[config.mk]
export PLATFORM = asap7
export DESIGN_NAME = uart_cmd_ctrl_flat
export DESIGN_NICKNAME = d
export VERILOG_FILES = /design/src/rtl/uart_cmd_ctrl_if.sv /design/src/rtl/uart_cmd_ctrl.sv /design/src/flat_wrapper.sv
export SDC_FILE = /design/constraint.sdc
export NUM_CORES = 1
export LEC_CHECK = 0
export BUFFER_PORTS_ARGS = -buffer_cell BUFx2_ASAP7_75t_R
export CORE_MARGIN = 1.5
export CORE_UTILIZATION = 47
export CORNER = TC
export CTS_CLUSTER_SIZE = 20
export DETAILED_ROUTE_END_ITERATION = 16
export PLACE_DENSITY = 0.8
export SLEW_MARGIN = 20
export SYNTH_ARGS = -nofsm -noshare
export SYNTH_HDL_FRONTEND = slang
export SYNTH_SLANG_ARGS = --single-unit
[constraint.sdc]
# times in ps, capacitances in fF
create_clock -name i_sys_clk -period 410 [get_ports i_sys_clk]
set_clock_uncertainty 10 [all_clocks]
set_input_delay 61.5 -clock i_sys_clk [delete_from_list [all_inputs] [get_ports i_sys_clk]]
set_output_delay 61.5 -clock i_sys_clk [all_outputs]
set_load 3 [all_outputs]
[src/rtl/uart_cmd_ctrl_if.sv]
// Host-side byte bus for uart_cmd_ctrl: uart_rx/uart_tx handshakes plus the
// control outputs that the parsed commands drive.
interface uart_cmd_ctrl_if;
  logic       rx_done;
  logic [7:0] rx_data;
  logic       tx_busy;
  logic       tx_en;
  logic [7:0] tx_data;
  logic       en;
  logic [7:0] speed;
  logic       cmd_err;
  logic       rx_ovf;

  modport slave (
    input  rx_done, rx_data, tx_busy,
    output tx_en, tx_data, en, speed, cmd_err, rx_ovf
  );

  modport master (
    output rx_done, rx_data, tx_busy,
    input  tx_en, tx_data, en, speed, cmd_err, rx_ovf
  );
endinterface

[src/rtl/uart_cmd_ctrl.sv]
// Command controller between uart_rx and uart_tx: parses '1' / '2' / 'S'hh frames,
// drives en and speed, and sends one 'K'/'E' reply byte per command.
module uart_cmd_ctrl #(
  parameter logic [7:0] CMD_EN      = 8'h31,
  parameter logic [7:0] CMD_DIS     = 8'h32,
  parameter logic [7:0] CMD_SPD     = 8'h53,
  parameter logic [7:0] SPD_DEFAULT = 8'h80,
  parameter int         TIMEOUT_CYC = 1250000
) (
  input  logic            i_sys_clk,
  input  logic            i_reset,
  uart_cmd_ctrl_if.slave  bus
);

  localparam int         CNT_W   = $clog2(TIMEOUT_CYC + 1);
  localparam logic [7:0] REPLY_K = 8'h4B;
  localparam logic [7:0] REPLY_E = 8'h45;

  typedef enum logic [2:0] {
    IDLE, GET_HI, GET_LO, REPLY, TX_WAIT
  } state_t;

  state_t           r_state, w_state_next;
  logic             r_en, w_en_next;
  logic [7:0]       r_speed, w_speed_next;
  logic [3:0]       r_hi, w_hi_next;
  logic [7:0]       r_reply, w_reply_next;
  logic             r_tx_en, w_tx_en_next;
  logic [7:0]       r_tx_data, w_tx_data_next;
  logic             r_cmd_err, w_cmd_err_next;
  logic             r_hold_vld, w_hold_vld_next;
  logic [7:0]       r_hold_data, w_hold_data_next;
  logic             r_ovf, w_ovf_next;
  logic [CNT_W-1:0] r_tmo_cnt, w_tmo_cnt_next;

  logic             w_src_vld;
  logic [7:0]       w_src;
  logic [4:0]       w_hex;

  // {valid, nibble} for an ASCII hex digit
  function automatic logic [4:0] hex_dec(input logic [7:0] c);
    if (c >= 8'h30 && c <= 8'h39)      return {1'b1, c[3:0]};
    else if (c >= 8'h41 && c <= 8'h46) return {1'b1, c[3:0] + 4'd9};
    else if (c >= 8'h61 && c <= 8'h66) return {1'b1, c[3:0] + 4'd9};
    else                               return 5'b0;
  endfunction

  // A held byte is always older than one arriving now, so it is parsed first
  assign w_src_vld = r_hold_vld | bus.rx_done;
  assign w_src     = r_hold_vld ? r_hold_data : bus.rx_data;
  assign w_hex     = hex_dec(w_src);

  always_comb begin
    w_state_next     = r_state;
    w_en_next        = r_en;
    w_speed_next     = r_speed;
    w_hi_next        = r_hi;
    w_reply_next     = r_reply;
    w_tx_en_next     = 1'b0;
    w_tx_data_next   = r_tx_data;
    w_cmd_err_next   = 1'b0;
    w_hold_vld_next  = r_hold_vld;
    w_hold_data_next = r_hold_data;
    w_ovf_next       = r_ovf;
    w_tmo_cnt_next   = r_tmo_cnt;

    if (r_state == REPLY || r_state == TX_WAIT) begin
      if (bus.rx_done) begin
        w_hold_vld_next  = 1'b1;
        w_hold_data_next = bus.rx_data;
        w_ovf_next       = r_ovf | r_hold_vld;
      end
    end else if (w_src_vld && r_hold_vld) begin
      w_hold_vld_next  = bus.rx_done;
      w_hold_data_next = bus.rx_done ? bus.rx_data : r_hold_data;
    end

    case (r_state)
      IDLE: begin
        if (w_src_vld) begin
          if (w_src == CMD_EN || w_src == CMD_DIS) begin
            w_en_next    = (w_src == CMD_EN);
            w_reply_next = REPLY_K;
            w_state_next = REPLY;
          end else if (w_src == CMD_SPD) begin
            w_tmo_cnt_next = '0;
            w_state_next   = GET_HI;
          end else if (w_src != 8'h0D && w_src != 8'h0A) begin
            w_reply_next = REPLY_E;
            w_state_next = REPLY;
          end
        end
      end
      GET_HI, GET_LO: begin
        if (w_src_vld) begin
          w_tmo_cnt_next = '0;
          if (!w_hex[4]) begin
            w_reply_next = REPLY_E;
            w_state_next = REPLY;
          end else if (r_state == GET_HI) begin
            w_hi_next    = w_hex[3:0];
            w_state_next = GET_LO;
          end else begin
            w_speed_next = {r_hi, w_hex[3:0]};
            w_reply_next = REPLY_K;
            w_state_next = REPLY;
          end
        end else if (r_tmo_cnt == CNT_W'(TIMEOUT_CYC - 1)) begin
          w_reply_next = REPLY_E;
          w_state_next = REPLY;
        end else begin
          w_tmo_cnt_next = r_tmo_cnt + 1'b1;
        end
      end
      REPLY: begin
        if (!bus.tx_busy) begin
          w_tx_en_next   = 1'b1;
          w_tx_data_next = r_reply;
          w_cmd_err_next = (r_reply == REPLY_E);
          w_state_next   = TX_WAIT;
        end
      end
      TX_WAIT: begin
        // Wait for uart_tx to acknowledge so the next reply cannot overrun it
        if (bus.tx_busy) w_state_next = IDLE;
      end
      default: w_state_next = IDLE;
    endcase
  end

  always_ff @(posedge i_sys_clk or negedge i_reset) begin
    if (!i_reset) begin
      r_state     <= IDLE;
      r_en        <= 1'b0;
      r_speed     <= SPD_DEFAULT;
      r_hi        <= 4'd0;
      r_reply     <= 8'd0;
      r_tx_en     <= 1'b0;
      r_tx_data   <= 8'd0;
      r_cmd_err   <= 1'b0;
      r_hold_vld  <= 1'b0;
      r_hold_data <= 8'd0;
      r_ovf       <= 1'b0;
      r_tmo_cnt   <= '0;
    end else begin
      r_state     <= w_state_next;
      r_en        <= w_en_next;
      r_speed     <= w_speed_next;
      r_hi        <= w_hi_next;
      r_reply     <= w_reply_next;
      r_tx_en     <= w_tx_en_next;
      r_tx_data   <= w_tx_data_next;
      r_cmd_err   <= w_cmd_err_next;
      r_hold_vld  <= w_hold_vld_next;
      r_hold_data <= w_hold_data_next;
      r_ovf       <= w_ovf_next;
      r_tmo_cnt   <= w_tmo_cnt_next;
    end
  end

  assign bus.tx_en   = r_tx_en;
  assign bus.tx_data = r_tx_data;
  assign bus.en      = r_en;
  assign bus.speed   = r_speed;
  assign bus.cmd_err = r_cmd_err;
  assign bus.rx_ovf  = r_ovf;

endmodule
[src/flat_wrapper.sv]
// flat-port wrapper written by rule: the top's interface ports become plain ports
module uart_cmd_ctrl_flat 
#(
  parameter logic [7:0] CMD_EN      = 8'h31,
  parameter logic [7:0] CMD_DIS     = 8'h32,
  parameter logic [7:0] CMD_SPD     = 8'h53,
  parameter logic [7:0] SPD_DEFAULT = 8'h80,
  parameter int         TIMEOUT_CYC = 1250000
)
  (i_sys_clk, i_reset, bus_rx_done, bus_rx_data, bus_tx_busy, bus_tx_en, bus_tx_data, bus_en, bus_speed, bus_cmd_err, bus_rx_ovf);
  uart_cmd_ctrl_if bus_i ();
  input  logic i_sys_clk;
  input  logic i_reset;
  input wire logic [$bits(bus_i.rx_done)-1:0] bus_rx_done;
  input wire logic [$bits(bus_i.rx_data)-1:0] bus_rx_data;
  input wire logic [$bits(bus_i.tx_busy)-1:0] bus_tx_busy;
  output wire logic [$bits(bus_i.tx_en)-1:0] bus_tx_en;
  output wire logic [$bits(bus_i.tx_data)-1:0] bus_tx_data;
  output wire logic [$bits(bus_i.en)-1:0] bus_en;
  output wire logic [$bits(bus_i.speed)-1:0] bus_speed;
  output wire logic [$bits(bus_i.cmd_err)-1:0] bus_cmd_err;
  output wire logic [$bits(bus_i.rx_ovf)-1:0] bus_rx_ovf;
  assign bus_i.rx_done = bus_rx_done;
  assign bus_i.rx_data = bus_rx_data;
  assign bus_i.tx_busy = bus_tx_busy;
  assign bus_tx_en = bus_i.tx_en;
  assign bus_tx_data = bus_i.tx_data;
  assign bus_en = bus_i.en;
  assign bus_speed = bus_i.speed;
  assign bus_cmd_err = bus_i.cmd_err;
  assign bus_rx_ovf = bus_i.rx_ovf;
  uart_cmd_ctrl #(.CMD_EN(CMD_EN), .CMD_DIS(CMD_DIS), .CMD_SPD(CMD_SPD), .SPD_DEFAULT(SPD_DEFAULT), .TIMEOUT_CYC(TIMEOUT_CYC)) u_core (.i_sys_clk(i_sys_clk), .i_reset(i_reset), .bus(bus_i));
endmodule
==> results.cfg, run 1 <==
[run_status]
status = complete, no violations

[clock_network]
cts_made_buffers = 5
clock-root-buffer = BUFx2
path_clk_slew_ps = 53
cts_num_sinks = 55
clkLatencyLatePin_ps = 62
hold_buffers = 0
cts_resized = 0
htreeDepth = 2
clock_path_buffers = 2
cts_tree = done
postCtsSetupRepairBufs = 0

[setup_path]
cpMostUsedCell = OR5x1
crit_path_max_fanout = 5
worstPathRequired_ps = 447
r2r-end = u_core.r_tmo_cnt[20]
r2r_slack_ps = 17
crit_arrival_ps = 430
critPathCaptureType = register
slowest_delay_ps = 85
slowest_stage = DFFASRHQNx1
path_cells = OR5x1, OR5x1, OR4x1, OR3x1, OR5x1, XNOR2x1, AND2x2
r2r_start = u_core.r_tmo_cnt[2]
start_kind = register
crit_type = register to register
reg2reg_depth = 7

[grt]
gr-usage-m2_pct = 13.8
use_m3_pct = 13.7
grt_pass1_wl_mm = 1.42
grt_use_total_pct = 6.29
grt_max_degree = 45
busiest_layer = M2
use_m4_pct = 1.41
grt_pass1_vias = 3123
grt-ovfl-total = 0

[route]
antenna_left = 0
viasPerCell = 6.76
wl_per_cell_um = 1.69
m3_length_um = 445
drt_wl_total_um = 860
drt_pass1_iterations = 4
drtIter0Drc = 43
drt-m2-wl_um = 318
vias = 3442
drc = 0
dr_wl_m4_um = 82

[synthesis]
synth_cells = 350
synth_area_um2 = 47.1
seq_area_frac_synth_pct = 44.2
yosysWarnings = 1
synth.distinct_cells = 29
synth-seq-cells = 55
avgSynthCellArea_um2 = 0.135

[sta]
tns_ps = 0
rsz0062_at_grt = false
setup_viol_count_final = 0
relSlewSlack_pct = 37.8
tightest_slew_ps = 199
setup_ws_ps = 16.6
slew_viol_final = 0
period_needed_ps = 393
fin_crit_sh_pct = 95.9
hold_viol = 0
max_freq_mhz = 2540

[die]
die_w_um = 13.0
fp.dieH_um = 13.0
rows = 36
coreArea_um2 = 97.1
start_util_pct = 48.5
io_pins = 32
die_area_um2 = 169

[pwr]
p_per_area_nw_per_um2 = 13300
swShare_pct = 46.0
intPower_mw = 0.389
p_seq_share_pct = 31.2
pwr-share-clk_pct = 10.0
peakVddDrop_uv = 5030
p_switching_mw = 0.331
comb_power_share_pct = 58.8
p_leak_nw = 35.9

[place]
place.gp.congestion = 0.546
dp_hpwl_um = 658
port_buffers = 28
dp_slack_ps = 27.3
place_area_um2 = 53.3

[run]
drv_cap = 0

[finish]
design_area_um2 = 54.1
area_delta_synth_final_pct = 14.8
nets = 448
layout-drive-gt1-share_pct = 24.5
n_fill_cell = 533
diodes = 0

[min_path]
min_path_type = primary input to register
min_path_cells = 2
min_from = bus_tx_busy
whs_endpoint = u_core.r_state[2]
-- synth_stat cells --
library cell   n  area [µm²]
XNOR2x1        1       0.175
OA21x2        35        3.57
OR2x2         10       0.875
AO32x1         7       0.816
MAJx2          1       0.131
AO221x1        1       0.146
DFFASRHQNx1   55        20.8
XNOR2x2        1       0.160
NAND2x1       33        2.89
AND2x2        12        1.05
BUFx2         16        1.17
OAI21x1       14        1.63
NOR2x1        13        1.14
OR4x1         10        1.02
TIEHIx1        1      0.0437
AND3x1        12        1.05
TIELOx1        1      0.0437
AND5x1         2       0.233
AOI22x1        3       0.437
OR3x1         19        1.66
AND4x1         6       0.612
AOI211x1       1       0.175
XOR2x2         1       0.160
AOI21x1       14        1.63
OR5x1          7       0.816
NAND3x1        1       0.160
INVx1         45        1.97
AO21x1        27        2.36
NOR3x1         1       0.160
-- sequential cells by signal, summed over array words and instances (netlist names) --
name	cells
u_core.bus.en	1
u_core.bus.tx_data	3
u_core.r_hold_vld	1
u_core.bus.tx_en	1
u_core.bus.rx_ovf	1
u_core.bus.speed	8
u_core.r_hi	4
u_core.r_state	3
u_core.r_hold_data	8
u_core.bus.cmd_err	1
u_core.r_reply	3
u_core.r_tmo_cnt	21
-- worst max-delay path, delay by kind of cell (launching register included) --
family,cells,cell delay [ps]
DFF,1,85
xor gates and xnor gates,1,14
and+or+nand+nor,6,269
-- how the worst max path moves through the flow --
stage,from,endpoint,slack [ps],depth (start not counted)
2_1_floorplan,u_core.r_tmo_cnt[4],u_core.r_tmo_cnt[20],8,7
3_3_place_gp,u_core.r_tmo_cnt[2],u_core.r_tmo_cnt[20],31,7
3_5_place_dp,u_core.r_tmo_cnt[2],u_core.r_tmo_cnt[20],27,7
4_1_cts,u_core.r_tmo_cnt[2],u_core.r_tmo_cnt[20],17,7
5_1_grt,u_core.r_hold_vld,u_core.bus.speed[3],0.8,8
6_report,u_core.r_tmo_cnt[2],u_core.r_tmo_cnt[20],17,7
-- area by class of cell --
class | count | area [µm²] | share of cell area [%]
timing repair buffer | 39 | 2.96 | 5.47
inverter | 45 | 1.97 | 3.64
multi-input combinational | 232 | 23.1 | 42.6
clock inverter | 3 | 0.292 | 0.539
tap | 72 | 2.10 | 3.88
sequential | 55 | 20.8 | 38.5
tie | 58 | 2.54 | 4.69
clock buffer | 5 | 0.365 | 0.673
-- layout by cell type (no fill, tap or decap), types with 2 or more instances in the layout --
| cell type | netlist | routed |
|---|---|---|
| OR3x1 | 19 | 19 |
| AND3x1 | 12 | 12 |
| INVx1 | 45 | 45 |
| NAND2x1 | 33 | 33 |
| DFFASRHQNx1 | 55 | 55 |
| BUFx3 | 0 | 8 |
| AO21x1 | 27 | 27 |
| OR4x1 | 10 | 10 |
| OA21x2 | 35 | 35 |
| AND4x1 | 6 | 6 |
| AO32x1 | 7 | 7 |
| OAI21x1 | 14 | 14 |
| AOI22x1 | 3 | 3 |
| TIELOx1 | 1 | 3 |
| AND5x1 | 2 | 2 |
| OR2x2 | 10 | 10 |
| BUFx2 | 16 | 36 |
| TIEHIx1 | 1 | 55 |
| OR5x1 | 7 | 7 |
| NOR2x1 | 13 | 13 |
| AND2x2 | 12 | 12 |
| AOI21x1 | 14 | 14 |
-- stage by stage --
stage / total power [mW] / hold slack, ps / std cells / utilization (%)
floorplan: 0.592 / 24.8 / 406 / -
detailed placement: 0.652 / 46.3 / 498 / 54.8
CTS: 0.721 / 0.898 / 506 / 55.5
global route: 0.748 / 0.0250 / 509 / 55.8
global placement: 0.643 / 46.2 / 498 / 54.8
finish: 0.720 / 4.28 / 509 / 55.8
-- routing by layer --
| layer | vias to the layer above | share of wire, % |
|---|---|---|
| M7 | - | 0 |
| M6 | 0 | 0 |
| M5 | 0 | 1.5 |
| M4 | 16 | 9.5 |
| M3 | 200 | 52 |
| M2 | 1912 | 37 |
| M1 | 1314 | - |
-- power groups by stage --
stage / Combinational, mW / Sequential [mW] / Clock, mW
floorplan: 0.366 / 0.226 / 0
global placement: 0.414 / 0.229 / 0
detailed placement: 0.422 / 0.230 / 0
CTS: 0.423 / 0.225 / 0.0735
global route: 0.443 / 0.228 / 0.0774
finish: 0.423 / 0.225 / 0.0719
-- cells by family (layout without fill, tap and decap cells) --
kind of cell	Yosys count	in the layout	share of synthesized area (%)
adders and majority gates	1	1	0.278
and+or+nand+nor	126	126	24.7
buffers and inverters	61	92	6.65
other	2	58	0.186
DFF	55	55	44.2
xor gates and xnor gates	3	3	1.05
AOI/OAI and AO/OA	102	102	22.9
Note: power is estimated with default switching activity, not from simulation.
==> run 2, diff against run 1 <==
--- a/config.mk
+++ b/config.mk
@@ -11,7 +11,7 @@
 export CORNER = TC
 export CTS_CLUSTER_SIZE = 20
 export DETAILED_ROUTE_END_ITERATION = 16
-export PLACE_DENSITY = 0.8
+export PLACE_DENSITY = 0.7
 export SLEW_MARGIN = 20
 export SYNTH_ARGS = -nofsm -noshare
 export SYNTH_HDL_FRONTEND = slang
==> constraint.sdc (replaced) <==
# times in ps, capacitances in fF
create_clock -name i_sys_clk -period 410 [get_ports i_sys_clk]
set_clock_uncertainty 10 [all_clocks]
set_input_delay 20.5 -clock i_sys_clk [delete_from_list [all_inputs] [get_ports i_sys_clk]]
set_output_delay 20.5 -clock i_sys_clk [all_outputs]
set_load 3 [all_outputs]
==> run 2 against run 1 <==
Maximum frequency hardly changed. Sequential power hardly changed. Worst hold slack worse by 0.73 ps. Core utilization is 2.9 points higher. Global-route usage is 0.089 points higher. Cell area is 5.3% higher. Sequential cell count stayed put.
==> results.cfg, run 2 (same netlist as run 1, synthesis figures left out) <==
[setup_path]
start_kind = register
slowest_stage = DFFASRHQNx1
cp_top_family = simple AND/OR/NAND/NOR gates
cpMostUsedCell = OR5x1
critPathCaptureType = register
crit_type = register to register
crit_arrival_ps = 429
worstPathRequired_ps = 446
crit_buf_inv = 0
crit_path_max_fanout = 5
path_cells = OR5x1, OR5x1, OR4x1, OR3x1, OR5x1, XNOR2x1, AND2x2
slowest_delay_ps = 84

[route]
antenna_left = 0
drc = 0
wl_per_cell_um = 1.62
drt_pass1_iterations = 3
drt_wl_total_um = 875
vias = 3464
drtIter0Drc = 66
viasPerCell = 6.40

[clock_network]
cts_resized = 0
path_clk_slew_ps = 50
postCtsSetupRepairBufs = 0
cts_tree = done
clock-root-buffer = BUFx2
cts_made_buffers = 5
hold_buffers = 25
clkLatencyLatePin_ps = 60
htreeDepth = 2
cts_num_sinks = 55
clock_path_buffers = 2

[sta]
holdWs_ps = 3.55
tns_ps = 0
relSlewSlack_pct = 56.8
setup_ws_ps = 16.7
max_freq_mhz = 2540
hold_viol = 0
fin_crit_sh_pct = 95.9
rsz0062_at_grt = false
tightest_slew_ps = 138
period_needed_ps = 393
setup_viol_count_final = 0
slew_viol_final = 0

[die]
coreArea_um2 = 97.1
die_area_um2 = 169
rows = 36
die_w_um = 13.0
io_pins = 32
fp.dieH_um = 13.0
start_util_pct = 48.5

[finish]
multi_input_area_um2 = 23.1
diodes = 0
area_delta_synth_final_pct = 20.9
design_area_um2 = 57.0
layout_common_cells = 66 x BUFx2, 55 x DFFASRHQNx1, 55 x TIEHIx1, 45 x INVx1, 35 x OA21x2
largest_reg_flops = 21
final_util_pct = 58.7
register_area_um2 = 20.8
final_cells = 541
n_fill_cell = 555
largest_register = u_core.r_tmo_cnt
layout-drive-gt1-share_pct = 29.6
nets = 480
final_common_cell = BUFx2

[place]
dp_cells = 498
place_area_um2 = 53.3
dp_hpwl_um = 631
port_buffers = 28
place.gp.congestion = 0.536
dp_slack_ps = 25.0

[pwr]
peakVddDrop_uv = 4340
p_leak_nw = 39.0
p_total_mw = 0.742
p_per_area_nw_per_um2 = 13000

[grt]
grt_pass1_vias = 3178
grt_pass1_wl_mm = 1.44
grt-ovfl-total = 0
grt_use_total_pct = 6.38
grt_max_degree = 56

[run]
drv_cap = 0

[run_status]
status = complete, no violations

[min_path]
min_path_type = primary input to register
## run 2: final timing paths
check	slack, ps	cells after the start	end	start
setup / recovery	17	7	u_core.r_tmo_cnt[20]	u_core.r_tmo_cnt[2]
hold / removal	4	4	u_core.r_hold_data[3]	bus_rx_data[3]
setup reg to reg	17	7	u_core.r_tmo_cnt[20]	u_core.r_tmo_cnt[2]
hold reg to reg	45	1	u_core.r_reply[2]	u_core.r_reply[2]
max in group asynchronous	303	6	u_core.bus.rx_ovf	i_reset
min in group asynchronous	11	5	u_core.r_reply[3]	i_reset
## run 2: worst register-to-register path, stage by stage (launching register included)
cell and delay (ps):
DFFASRHQNx1 84, OR5x1 60, OR5x1 54, OR4x1 43, OR3x1 38, OR5x1 55
XNOR2x1 15, AND2x2 22
## run 2: layout make-up
type                       instances  area share (%)
tie                               58            4.45
timing repair buffer              71            9.90
tap                               72            3.68
sequential                        55            36.6
multi-input combinational        232            40.5
clock inverter                     1           0.128
inverter                          45            3.45
clock buffer                       7            1.31
## run 2: power breakdown
| part | switching (mW) | internal (mW) |
|---|---|---|
| logic | 0.243 | 0.192 |
| clock network | 0.0501 | 0.0320 |
| registers | 0.0341 | 0.191 |
## run 2: routing by layer
| metal | up-vias | track usage, % | wire length, µm | share of wire [%] |
|---|---|---|---|---|
| M7 | - | 0 | 0 | 0 |
| M6 | 0 | 0 | 0 | 0 |
| M5 | 0 | 1.30 | 17 | 1.9 |
| M4 | 21 | 1.88 | 77 | 8.8 |
| M3 | 172 | 13.0 | 434 | 50 |
| M2 | 1894 | 14.8 | 346 | 40 |
| M1 | 1377 | - | - | - |
==> run 3, diff against run 2 <==
--- a/config.mk
+++ b/config.mk
@@ -11,7 +11,7 @@
 export CORNER = TC
 export CTS_CLUSTER_SIZE = 20
 export DETAILED_ROUTE_END_ITERATION = 16
-export PLACE_DENSITY = 0.7
+export PLACE_DENSITY = 0.71
 export SLEW_MARGIN = 20
 export SYNTH_ARGS = -nofsm -noshare
 export SYNTH_HDL_FRONTEND = slang
==> run 3 against run 2 <==
Worst setup slack improved by 1.2 ps. Cell count did not move. Cell area rose by 0.10%. Combinational power rose by 2%. Clock power fell by 2%. Critical path depth did not move. Sequential power barely moved. Die area did not move. Worst hold slack improved by 0.86 ps.
==> results.cfg, run 3 (same netlist as run 1, synthesis figures left out) <==
[pwr]
p_switching_mw = 0.331
p_leak_nw = 39.1
swShare_pct = 44.2
p_per_area_nw_per_um2 = 13200
pwr-share-clk_pct = 10.8
p_seq_share_pct = 30.1
comb_power_share_pct = 59.2
peakVddDrop_uv = 4880
p_total_mw = 0.750
intPower_mw = 0.419

[finish]
largest_reg_flops = 21
final_common_cell = BUFx2
layout_common_cells = 67 x BUFx2, 55 x DFFASRHQNx1, 55 x TIEHIx1, 45 x INVx1, 35 x OA21x2
n_fill_cell = 552
area_delta_synth_final_pct = 21.0
nets = 480
layout-drive-gt1-share_pct = 29.9
largest_register = u_core.r_tmo_cnt
diodes = 0

[route]
drt_wl_total_um = 886
wl_per_cell_um = 1.64
drt-m2-wl_um = 345
drt_pass1_iterations = 2
viasPerCell = 6.60
dr_wl_m4_um = 81
vias = 3569
drc = 0
antenna_left = 0
drtIter0Drc = 94
m3_length_um = 440

[die]
io_pins = 32
start_util_pct = 48.5
coreArea_um2 = 97.1
rows = 36
die_w_um = 13.0
fp.dieH_um = 13.0
die_area_um2 = 169

[setup_path]
start_kind = register
r2r_start = u_core.r_tmo_cnt[2]
crit_type = register to register
worstPathRequired_ps = 447
crit_path_max_fanout = 5
r2r_slack_ps = 18
crit_arrival_ps = 429
critPathCaptureType = register
r2r-end = u_core.r_tmo_cnt[20]
reg2reg_depth = 7

[grt]
grt_pass1_vias = 3419
grt_use_total_pct = 6.78
grt-ovfl-total = 0
grt_pass1_wl_mm = 1.54
grt_max_degree = 56

[clock_network]
clock_path_buffers = 2
cts_made_buffers = 5
cts_num_sinks = 55
clkLatencyLatePin_ps = 60
path_clk_slew_ps = 48
htreeDepth = 2
clock-root-buffer = BUFx2
cts_tree = done

[place]
port_buffers = 28
dp_slack_ps = 19.0
dp_hpwl_um = 645
place.gp.congestion = 0.559

[sta]
hold_viol = 0
fin_crit_sh_pct = 95.6
tightest_slew_ps = 140
relSlewSlack_pct = 56.3
max_freq_mhz = 2550
setup_viol_count_final = 0
tns_ps = 0
rsz0062_at_grt = false
slew_viol_final = 0
setup_ws_ps = 17.9
period_needed_ps = 392

[min_path]
whs_endpoint = u_core.bus.rx_ovf
min_path_type = primary input to register
min_from = bus_rx_done
min_path_cells = 5

[run]
drv_cap = 0

[run_status]
status = complete, no violations
[run 3: power groups by stage]
stage               Combinational [mW]  Clock, mW  Sequential, mW
floorplan                        0.366          0           0.226
global placement                 0.414          0           0.231
detailed placement               0.418          0           0.231
CTS                              0.438     0.0820           0.226
global route                     0.467     0.0858           0.228
finish                           0.444     0.0807           0.226
[run 3: through the flow]
step | std cells | utilization, % | hold WS (ps) | cell area [µm²]
global route | 541 | 58.7 | 3.26 | 57.0
finish | 541 | 58.7 | 4.41 | 57.0
CTS | 534 | 57.8 | 2.71 | 56.1
detailed placement | 496 | 54.7 | 39.5 | 53.1
global placement | 496 | 54.7 | 38.5 | 53.1
floorplan | 406 | - | -16.2 | 49.6
[run 3: worst max-delay path by stage]
stage,start,end,slack [ps]
after detailed placement,u_core.r_hold_vld,u_core.bus.speed[3],19
final,u_core.r_tmo_cnt[2],u_core.r_tmo_cnt[20],18
after CTS,u_core.r_hold_vld,u_core.bus.speed[3],9
after floorplan,u_core.r_tmo_cnt[4],u_core.r_tmo_cnt[20],8
after global routing,u_core.r_tmo_cnt[2],u_core.r_tmo_cnt[20],7
after global placement,u_core.r_hold_vld,u_core.bus.speed[3],28
[run 3: critical path: stages, from the launching register on]
cell	delay (ps)
DFFASRHQNx1	84
OR5x1	60
OR5x1	54
OR4x1	43
OR3x1	38
OR5x1	55
XNOR2x1	14
AND2x2	21
[run 3: layout make-up]
type / count / area [µm²] / area share, %
multi-input cells: 232 / 23.1 / 40.5
tie cells: 58 / 2.54 / 4.45
clock inverters: 1 / 0.0875 / 0.153
repair buffers: 71 / 5.66 / 9.92
well taps: 72 / 2.10 / 3.68
inverters: 45 / 1.97 / 3.45
flip-flops and latches: 55 / 20.8 / 36.6
clock buffers: 7 / 0.714 / 1.25
[run 3: layer usage]
metal  up-vias  GRT usage [%]  share of wire, %
M5           0           1.49               2.1
M1        1378              -                 -
M2        1970           15.7                39
M7           -              0                 0
M3         198           14.0                50
M4          23           1.81               9.1
M6           0              0                 0
[run 3: what timing repair did]
item                                    4_1_cts  5_1_grt
endpoints found under the hold margin        47       20
hold buffers                                 30        4
endpoints found under the setup margin        0        8
setup buffers                                 0        1
resized for setup                             0        1
